**config.mk**
```make
export PLATFORM = ihp-sg13g2
export DESIGN_NAME = sim_run_ctrl
export DESIGN_NICKNAME = d
export VERILOG_FILES = /design/src/rtl/sim_run_ctrl.sv
export SDC_FILE = /design/constraint.sdc
export NUM_CORES = 1
export LEC_CHECK = 0
export BUFFER_PORTS_ARGS = -buffer_cell sg13g2_buf_2
export CAP_MARGIN = 20
export CORE_MARGIN = 30
export CORE_UTILIZATION = 55
export DETAILED_ROUTE_END_ITERATION = 16
export GPL_ROUTABILITY_DRIVEN = 0
export PLACE_DENSITY = 0.79
export SLEW_MARGIN = 10
export SYNTH_ARGS = -nofsm -noshare
export SYNTH_HDL_FRONTEND = slang
export SYNTH_SLANG_ARGS = --single-unit
```
**constraint.sdc**
```tcl
create_clock -name clk_in -period 1.72 [get_ports clk_in]
set_input_delay 0.344 -clock clk_in [delete_from_list [all_inputs] [get_ports clk_in]]
set_output_delay 0.344 -clock clk_in [all_outputs]
set_load 0.02 [all_outputs]
```
**src/rtl/sim_run_ctrl.sv**
```systemverilog
`default_nettype none
// +----------------------------------------------------------------------------+
// | Module      : sim_run_ctrl                                                 |
// | Description : Run controller for simulation and FPGA bring-up. Holds all   |
// |               reset channels for RST_HOLD cycles after rst_in drops, then  |
// |               releases them one by one, STAGGER cycles apart. After the    |
// |               last release it raises rdy_out and counts RUN cycles until   |
// |               a halt request or a cycle timeout ends the run. Status and   |
// |               exit code are latched until the next rst_in.                 |
// | Option      : define RUN_CTRL_STALL_EN to add a commit-stall watchdog      |
// |               (STALL_LIMIT consecutive RUN cycles without commit_in).      |
// | Ports       : clk_in        - system clock                                 |
// |               rst_in        - synchronous active-high reset                |
// |               halt_in       - program-done request (pulse or level)        |
// |               exit_code_in  - exit value, captured with halt_in            |
// |               commit_in     - instruction-commit strobe (stall option)     |
// |               rst_out       - per-channel active-high reset                |
// |               rdy_out       - core ready, high only while running          |
// |               done_out      - sticky, run ended by halt                    |
// |               timeout_out   - sticky, run ended by timeout or stall        |
// |               stall_out     - sticky, timeout caused by a stall            |
// |               exit_code_out - latched exit code                            |
// |               cycle_cnt_out - RUN cycle count                              |
// | Revision    : 1.0  initial release                                         |
// +----------------------------------------------------------------------------+
module sim_run_ctrl #(
  parameter int NUM_CH      = 2,
  parameter int RST_HOLD    = 25,
  parameter int STAGGER     = 1,
  parameter int TIMEOUT     = 15000000,
  parameter int CNT_W       = 32,
  parameter int STALL_LIMIT = 1024
) (
  input  logic              clk_in,
  input  logic              rst_in,
  input  logic              halt_in,
  input  logic [7:0]        exit_code_in,
  input  logic              commit_in,
  output logic [NUM_CH-1:0] rst_out,
  output logic              rdy_out,
  output logic              done_out,
  output logic              timeout_out,
  output logic              stall_out,
  output logic [7:0]        exit_code_out,
  output logic [CNT_W-1:0]  cycle_cnt_out
);

  typedef enum logic [2:0] {
    S_HOLD = 3'd0,
    S_STAG = 3'd1,
    S_RUN  = 3'd2,
    S_DONE = 3'd3,
    S_TO   = 3'd4
  } state_t;

  // One phase counter serves both the hold window and the stagger gaps.
  localparam int PH_MAX = (RST_HOLD > STAGGER) ? RST_HOLD : STAGGER;
  localparam int PH_W   = $clog2(PH_MAX + 1);
  localparam logic [PH_W-1:0]  C_HOLD_LAST = PH_W'(RST_HOLD - 1);
  localparam logic [PH_W-1:0]  C_STG_LAST  = PH_W'((STAGGER > 0) ? (STAGGER - 1) : 0);
  localparam logic [CNT_W-1:0] C_TO_LAST   = CNT_W'(TIMEOUT - 1);
  localparam bit               C_ALL_ONCE  = (NUM_CH == 1) || (STAGGER == 0);

  state_t              state_q, state_d;
  logic [PH_W-1:0]     phase_q, phase_d;
  logic [NUM_CH-1:0]   rst_q,   rst_d;
  logic                rdy_q,   rdy_d;
  logic                done_q,  done_d;
  logic                to_q,    to_d;
  logic                stall_q, stall_d;
  logic [7:0]          code_q,  code_d;
  logic [CNT_W-1:0]    cnt_q,   cnt_d;

  logic                w_stall_hit;
  logic [NUM_CH-1:0]   w_rst_shift;

  // Channels release in ascending order: shifting the mask left by one clears
  // the lowest still-asserted channel, so an all-zero result means the last
  // channel is being released.
  assign w_rst_shift = rst_q << 1;

`ifdef RUN_CTRL_STALL_EN
  localparam int SC_W = $clog2(STALL_LIMIT + 1);
  localparam logic [SC_W-1:0] C_SC_LAST = SC_W'(STALL_LIMIT - 1);

  logic [SC_W-1:0] sc_q, sc_d;

  // Counter sits at zero outside RUN, so it is zero on RUN entry.
  always_comb begin
    sc_d        = '0;
    w_stall_hit = 1'b0;
    if (state_q == S_RUN) begin
      if (commit_in) begin
        sc_d = '0;
      end else begin
        sc_d        = sc_q + 1'b1;
        w_stall_hit = (sc_q == C_SC_LAST);
      end
    end
  end

  always_ff @(posedge clk_in) begin
    if (rst_in) begin
      sc_q <= '0;
    end else begin
      sc_q <= sc_d;
    end
  end
`else
  logic w_unused_stall;
  assign w_stall_hit    = 1'b0;
  assign w_unused_stall = commit_in | (STALL_LIMIT < 1);
`endif

  always_comb begin
    state_d = state_q;
    phase_d = phase_q;
    rst_d   = rst_q;
    rdy_d   = rdy_q;
    done_d  = done_q;
    to_d    = to_q;
    stall_d = stall_q;
    code_d  = code_q;
    cnt_d   = cnt_q;

    case (state_q)
      S_HOLD: begin
        if (phase_q == C_HOLD_LAST) begin
          phase_d = '0;
          if (C_ALL_ONCE) begin
            rst_d   = '0;
            rdy_d   = 1'b1;
            state_d = S_RUN;
          end else begin
            rst_d   = w_rst_shift;
            state_d = S_STAG;
          end
        end else begin
          phase_d = phase_q + 1'b1;
        end
      end

      S_STAG: begin
        if (phase_q == C_STG_LAST) begin
          phase_d = '0;
          rst_d   = w_rst_shift;
          if (w_rst_shift == '0) begin
            rdy_d   = 1'b1;
            state_d = S_RUN;
          end
        end else begin
          phase_d = phase_q + 1'b1;
        end
      end

      S_RUN: begin
        // The exiting edge is still a RUN cycle and is counted.
        cnt_d = cnt_q + 1'b1;
        if (halt_in) begin
          done_d  = 1'b1;
          rdy_d   = 1'b0;
          code_d  = exit_code_in;
          state_d = S_DONE;
        end else if (cnt_q == C_TO_LAST) begin
          to_d    = 1'b1;
          rdy_d   = 1'b0;
          state_d = S_TO;
        end else if (w_stall_hit) begin
          to_d    = 1'b1;
          stall_d = 1'b1;
          rdy_d   = 1'b0;
          state_d = S_TO;
        end
      end

      default: begin
        // DONE and TO are terminal; everything holds until rst_in.
      end
    endcase
  end

  always_ff @(posedge clk_in) begin
    if (rst_in) begin
      state_q <= S_HOLD;
      phase_q <= '0;
      rst_q   <= '1;
      rdy_q   <= 1'b0;
      done_q  <= 1'b0;
      to_q    <= 1'b0;
      stall_q <= 1'b0;
      code_q  <= 8'h00;
      cnt_q   <= '0;
    end else begin
      state_q <= state_d;
      phase_q <= phase_d;
      rst_q   <= rst_d;
      rdy_q   <= rdy_d;
      done_q  <= done_d;
      to_q    <= to_d;
      stall_q <= stall_d;
      code_q  <= code_d;
      cnt_q   <= cnt_d;
    end
  end

  assign rst_out       = rst_q;
  assign rdy_out       = rdy_q;
  assign done_out      = done_q;
  assign timeout_out   = to_q;
  assign stall_out     = stall_q;
  assign exit_code_out = code_q;
  assign cycle_cnt_out = cnt_q;

endmodule
`default_nettype wire

```
### Yosys cells after proc, flatten, opt, wreduce, memory -nomap -nowiden

Index checks and enable logic that the tools add are counted.

* word-level logic and storage cells: 48
* input bits: 12
* bits in registers: 53

* add/sub/neg operators: 2
* eq/ne operators: 8
* bitwise logic cells: 1
* multiplexer cells: 18
* reduce and logical (&&, ||, !) cells: 11

Operators with widths (number)
* 32-bit by 1-bit adder with 32-bit output (second input constant): 1
* 32-bit by 24-bit == test with 1-bit output (second input constant): 1
* 3-bit 2-to-1 mux: 5
* 5-bit 2-to-1 mux: 2
* 5-bit case mux with 2 select lines: 1
* 3-bit case mux with 3 select lines: 1
* 2-bit inequality test (second input constant): 3
* 3-bit AND reduction: 2
* 5-bit by 1-bit adder with 5-bit output (second input constant): 1
* 5-bit == test (second input constant): 1
* 5-bit zero test: 1
* 1-bit 2-to-1 mux: 5
* 5-bit AND reduction: 1
* 2-bit 2-to-1 mux: 2
* 2-bit case mux with 2 select lines: 1
* 4-bit AND reduction: 1
* 2-bit nonzero test: 2
* 3-bit by 1-bit == test with 1-bit output (second input constant): 1
* 3-bit by 2-bit == test with 1-bit output (second input constant): 1
* 3-bit zero test: 1
* 3-bit inequality test (second input constant): 1
* 3-bit nonzero test: 1
* 2-bit zero test: 1
* 1-bit case mux with 2 select lines: 1
* 2 further kinds: 2

### Logic depth before layout (Yosys ltp)

Gate-level depths: netlist (run 1).

* depth after elaboration: 4
* depth in mapped cells: 7
* gate-level depth less buffers: 5

### Least setup slack after synthesis (run 1)

Ideal clock, no wire load.

* kind: register to register
* from: reg cnt_q[1], in the netlist cycle_cnt_out[1]
* to: reg cnt_q[26], in the netlist cycle_cnt_out[26]
* setup time: 0.126 ns
* data arrival time: 1.190 ns
* clock period less this slack: 1.316 ns
* stages on the path, launching flop included: 6
* path slack: 0.404 ns
* buffers on the path: 0
* data required time: 1.594 ns
* cells stage by stage: dfrbpq_1 nand4_1 nor4_2 nand3_1 or3_1 a21oi_1

* longest elaborated chain between the ends: 1

Ends and longest elaborated chain
* from (decl): line 72 `logic [CNT_W-1:0] cnt_q, cnt_d;`
* from (signal assigned): line 202 `cnt_q <= cnt_d;`
* 32-bit by 1-bit adder with 32-bit output: line 158 `cnt_d = cnt_q + 1'b1;`

No other way between the ends.
A chain may end at the register's enable or synchronous reset.

### Worst setup path after layout (run 1)

* from: reg cnt_q[0], in the netlist cycle_cnt_out[0]
* to: reg cnt_q[26], in the netlist cycle_cnt_out[26]

Same word-level chain as after synthesis.

==> results of run 1 <==
[metrics by stage]
step / worst slack, ns / hold slack, ns / cell area [um^2]
after detailed placement: 0.130 / 0.291 / 5740
after global placement: 0.259 / 0.281 / 5740
after CTS: 0.109 / 0.274 / 5890
final: 0.207 / 0.283 / 5900
after floorplan: 0.404 / 0.299 / 5200
after global routing: 0.0731 / 0.260 / 5900
[power by group]
part / internal, W / switching, W
combinational: 0.0000161 / 0.0000367
sequential: 0.00166 / 0.00000493
clock: 0.000198 / 0.000247
total: 0.00187 / 0.000289
[registers in the layout, summed over array words and instances (netlist names)]
| register | cells |
|---|---|
| cycle_cnt_out | 32 |
| exit_code_out | 8 |
| phase_q | 5 |
| state_q | 3 |
| rst_out | 2 |
| done_out | 1 |
| rdy_out | 1 |
| timeout_out | 1 |
[worst min-delay path, delay by kind of cell]
kind | cells | cell delay (ns)
AND/OR/NAND/NOR | 1 | 0.03
AO/OA/AOI/OAI | 1 | 0.05
buffers and inverters | 1 | 0.06
[layout by cell type, fill, tap and decap left out]
| cell | count |
|---|---|
| nor2b_1 | 2 |
| nor4_1 | 11 |
| xnor2_1 | 11 |
| nor3_1 | 11 |
| buf_4 | 10 |
| buf_2 | 56 |
| a221oi_1 | 1 |
| nand2b_1 | 4 |
| nor2_1 | 38 |
| and2_1 | 1 |
| xor2_1 | 19 |
| and3_1 | 3 |
| nand2_1 | 32 |
| mux2_1 | 1 |
| buf_1 | 14 |
| o21ai_1 | 12 |
| and4_1 | 3 |
| dfrbpq_1 | 53 |
| a21o_1 | 2 |
| tiehi | 53 |
| nand3_1 | 17 |
| nand3b_1 | 1 |
| or2_1 | 2 |
| or3_1 | 5 |
| nand4_1 | 12 |
| nor4_2 | 2 |
| a22oi_1 | 1 |
| or4_1 | 1 |
| a21oi_1 | 18 |
| tielo | 1 |
| inv_1 | 13 |
[final timing paths]
check / to / slack [ns] / cells after the start
setup reg to reg: cycle_cnt_out[26] / 0.21 / 5
hold / removal: exit_code_out[0] / 0.28 / 3
hold reg to reg: rdy_out / 0.30 / 2
setup / recovery: cycle_cnt_out[26] / 0.21 / 5
[routing by layer]
metal   routed length, um  GRT usage, %  part of all wire, %
Metal2               5580          14.8                   59
Metal3               3710          7.83                   39
Metal4                190        0.0381                  2.0
Metal5                  0             0                    0
[final cells by class]
cell class	instances	area [um^2]
timing repair buffer	71	624
clock inverter	3	16.3
multi-input combinational	210	2090
tie	54	392
sequential	53	2600
fill	430	2550
clock buffer	9	131
inverter	10	54.4
[kinds of logic (layout without fill, tap and decap cells)]
family	count (synthesis)	in the layout	share of synthesized area, %
compound gates	34	34	6.69
other cells	2	54	0.301
mux	1	1	0.376
simple gates	145	145	27.2
xor+xnor	30	30	9.03
buf+inv	20	93	2.63
flops	53	53	53.8
==> metrics.txt, run 1 <==
outcome finished clean; Ports 58; Syn Inst Count 285; WL final 9490 um; Netlist cell types 29; diodes inserted 0; number of global-route vias before repair 2234; Max Fclk 0.661 GHz; Main synth FF type dfrbpq_1; # port buffers 55; Critical-path top delay cell nor4_2; CP max stage delay 0.36 ns; Overflow after GRT 0; CTS Hold Bufs 0; DR DRC count 0; critical path startpoint cycle_cnt_out[0]; post_cts resized 0; Crit path max-delay family simple AND/OR/NAND/NOR gates; Leak 180 nW; Yosys reg bits 53; post-synth top area cell dfrbpq_1; via count 2260; sequential share of the synthesized area 53.8%; Synth area leaders dfrbpq_1, nor2_1, xor2_1, nand2_1, a21oi_1; skew final 0.00353 ns; Least-Margin Pin Slew 0.361 ns; power per cell area 367 nW/um^2; Hold Path Class input port to flop; GRT Util Overall 5.47%; Initial Util 57.1%; drt via density 5.51; Tot Pwr 0.00216 W; most frequent cells after synthesis dfrbpq_1, nor2_1, nand2_1; Initial DRT Pass Iterations 4; initial antenna violation count 0; Tmin final 1.51 ns; FP Rows 24; Die ar. 23600 um^2; first-pass GRT wire length 14700 um; Setup TNS Final 0 ns; Rel. slew slack 85.6%; number of max-fanout violations in the final report 0; Netlist Area Pre-Place 4820 um^2; CTS tree done; VDD IR max 3410 uV; CP endpoint kind flop; RSZ-0062 raised after global routing no; Tap Count 0; share of layout cells above drive strength 1 16.6%; Iter 0 DRT Violations 161; H-tree Lvls 3; Hold Startpoint exit_code_in[0]; WP data arrival 1.62 ns; Detailed Place HPWL 7710 um; final core occ 69.8%; most common cell in the netlist dfrbpq_1; fin cells 410; MaxCap Viol Count 0; share of the synthesized area in the top cell type 53.8%; ANT nets after route 0; # Post-CTS Setup Buffers 0; overall die width 154 um; Syn Area/Cell 16.9 um^2; core area 8450 um^2; largest net degree at the start of global routing 9; WP data required 1.83 ns; maximum fanout along the worst path 6; # clock sinks 53; Slew Limit Fails 0; CP Class flop to flop; clock slew at reported path FFs 0.05 ns; Synth warnings 1; placed cells 397; Cell Chain, Critical Path nand4_1 > nor4_2 > nand3_1 > or3_1 > a21oi_1; Chip Height 154 um; DR WL/cell 23.1 um; cts bufs inserted 9; CTS Root Cell buf_4; Final #Nets 421; Longest Clk Path Bufs 2; endpoints failing hold 0; area grow syn2layout 22.3%; Worst-Skew Late Latency 0.23 ns; WP buf/inv 0; fin crit share 88.0%; Critical Path Start Type flop; worst r2r src cycle_cnt_out[0]; final setup fails 0
No activity file was read; power rests on OpenSTA's default activity.
==> run 2, diff against run 1 <==
--- a/config.mk
+++ b/config.mk
@@ -6,12 +6,12 @@
 export NUM_CORES = 1
 export LEC_CHECK = 0
 export BUFFER_PORTS_ARGS = -buffer_cell sg13g2_buf_2
-export CAP_MARGIN = 20
 export CORE_MARGIN = 30
 export CORE_UTILIZATION = 55
 export DETAILED_ROUTE_END_ITERATION = 16
 export GPL_ROUTABILITY_DRIVEN = 0
 export PLACE_DENSITY = 0.79
+export REMOVE_ABC_BUFFERS = 1
 export SLEW_MARGIN = 10
 export SYNTH_ARGS = -nofsm -noshare
 export SYNTH_HDL_FRONTEND = slang
==> metrics.txt, run 2 (synthesized netlist as in run 1, its figures left out) <==
outcome finished clean; Least-Margin Pin Slew 0.353 ns (-0.00760 ns); Longest Clk Path Bufs 2 (unchanged); CP Class flop to flop; skew final 0.00367 ns (+0.000138 ns); Ports 58 (unchanged); DR WL/cell 22.5 um (-2.7%); post_cts resized 0 (unchanged); Rel. slew slack 85.9% (+0.30 points); initial antenna violation count 0 (unchanged); Hold Path Class input port to flop; # clock sinks 53 (unchanged); Area after DPL 5730 um^2 (-0.16%); cts bufs inserted 9 (unchanged); worst r2r src cycle_cnt_out[4]; Tmin final 1.49 ns (-0.0198 ns); largest net degree at the start of global routing 9 (unchanged); number of max-fanout violations in the final report 0 (unchanged); GRT Util Overall 5.44% (-0.033 points); Initial Util 57.1% (unchanged); core area 8450 um^2 (unchanged); fin crit share 86.8% (-1.2 points); CP endpoint kind flop; slack of the worst reg-to-reg path 0.23 ns (+0.02 ns); endpoints failing hold 0 (unchanged); # port buffers 55 (unchanged); WP data arrival 1.60 ns (-0.02 ns); Detailed Place HPWL 7390 um (-4.2%); Worst-Skew Late Latency 0.23 ns (about the same); maximum fanout along the worst path 7 (+1); diodes inserted 0 (unchanged); max reg flops 32 (unchanged); RSZ-0062 raised after global routing no; Leak 178 nW (-0.71%); power per cell area 369 nW/um^2 (+0.75%); final setup fails 0 (unchanged); fin area 5880 um^2 (-0.40%); via count 2202 (-2.6%); first-pass GRT wire length 14600 um (-0.84%); Final #Nets 419 (-0.48%); DR DRC count 0 (unchanged); WL final 9190 um (-3.1%); critical path startpoint cycle_cnt_out[4]; Slew Limit Fails 0 (unchanged); VDD IR max 6330 uV (+85%); clock slew at reported path FFs 0.05 ns (about the same); FP Rows 24 (unchanged); Critical Path Start Type flop; number of global-route vias before repair 2284 (+2.2%); Setup TNS Final 0 ns (unchanged); ANT nets after route 0 (unchanged); Die ar. 23600 um^2 (unchanged); CTS tree done; Iter 0 DRT Violations 108 (-33%); commonest non-fill, non-tap cell in the layout buf_2; H-tree Lvls 3 (unchanged); Max Fclk 0.670 GHz (+1.3%); CTS Root Cell buf_4; share of layout cells above drive strength 1 16.2% (-0.41 points); Tap Count 0 (unchanged); overall die width 154 um (unchanged); Chip Height 154 um (unchanged); Hold Startpoint exit_code_in[1]; WP data required 1.82 ns (about the same); drt via density 5.40 (-2.1%); CTS Hold Bufs 0 (unchanged); Initial DRT Pass Iterations 4 (unchanged); area grow syn2layout 21.8%; most frequent cells in the layout buf_2, dfrbpq_1, tiehi; MaxCap Viol Count 0 (unchanged); Overflow after GRT 0 (unchanged); # Post-CTS Setup Buffers 0 (unchanged)
-- run 2: cell count changes in the layout (fill, tap and decap cells not counted), sizes merged --
cell	previous run	this run
buf	80	78
-- run 2: metrics by stage --
stage | power (W) | util [%] | instances | worst slack [ns] | hold WS [ns]
floorplan | 0.00171 | - | 327 | 0.366 | 0.299
global placement | 0.00174 | 67.8 | 396 | 0.300 | 0.280
detailed placement | 0.00174 | 67.8 | 396 | 0.233 | 0.290
CTS | 0.00219 | 69.6 | 408 | 0.212 | 0.270
global route | 0.00223 | 69.6 | 408 | 0.0777 | 0.261
finish | 0.00217 | 69.6 | 408 | 0.227 | 0.278
-- run 2: worst paths after layout --
check / endpoint / depth (start not counted)
setup / recovery: cycle_cnt_out[30] / 6
hold / removal: exit_code_out[1] / 3
setup reg to reg: cycle_cnt_out[30] / 6
hold reg to reg: exit_code_out[1] / 2
-- run 2: power by group --
group,switching [W],internal (W),total (W)
Sequential,0.00000460,0.00166,0.00166
Clock,0.000256,0.000198,0.000454
Combinational,0.0000359,0.0000158,0.0000517
-- run 2: area by class of cell --
| type | instances | area (um^2) |
|---|---|---|
| flip-flops and latches | 53 | 2600 |
| fillers | 441 | 2570 |
| multi-input cells | 210 | 2090 |
| repair buffers | 69 | 601 |
| tie cells | 54 | 392 |
| clock buffers | 9 | 131 |
| inverters | 10 | 54.4 |
| clock inverters | 3 | 16.3 |
-- run 2: worst max-delay path, cell delays in order, from the launching register on --
cell      delay (ns)
dfrbpq_1        0.26
nand4_1         0.33
nor4_1          0.27
nand3_1         0.11
buf_1           0.16
or3_1           0.15
a21oi_1         0.08
-- run 2: metal layers --
layer | routed length (um) | track usage, % | share of wire [%]
Metal5 | 0 | 0 | 0
Metal4 | 172 | 0 | 1.9
Metal3 | 3820 | 8.06 | 42
Metal2 | 5200 | 14.4 | 57
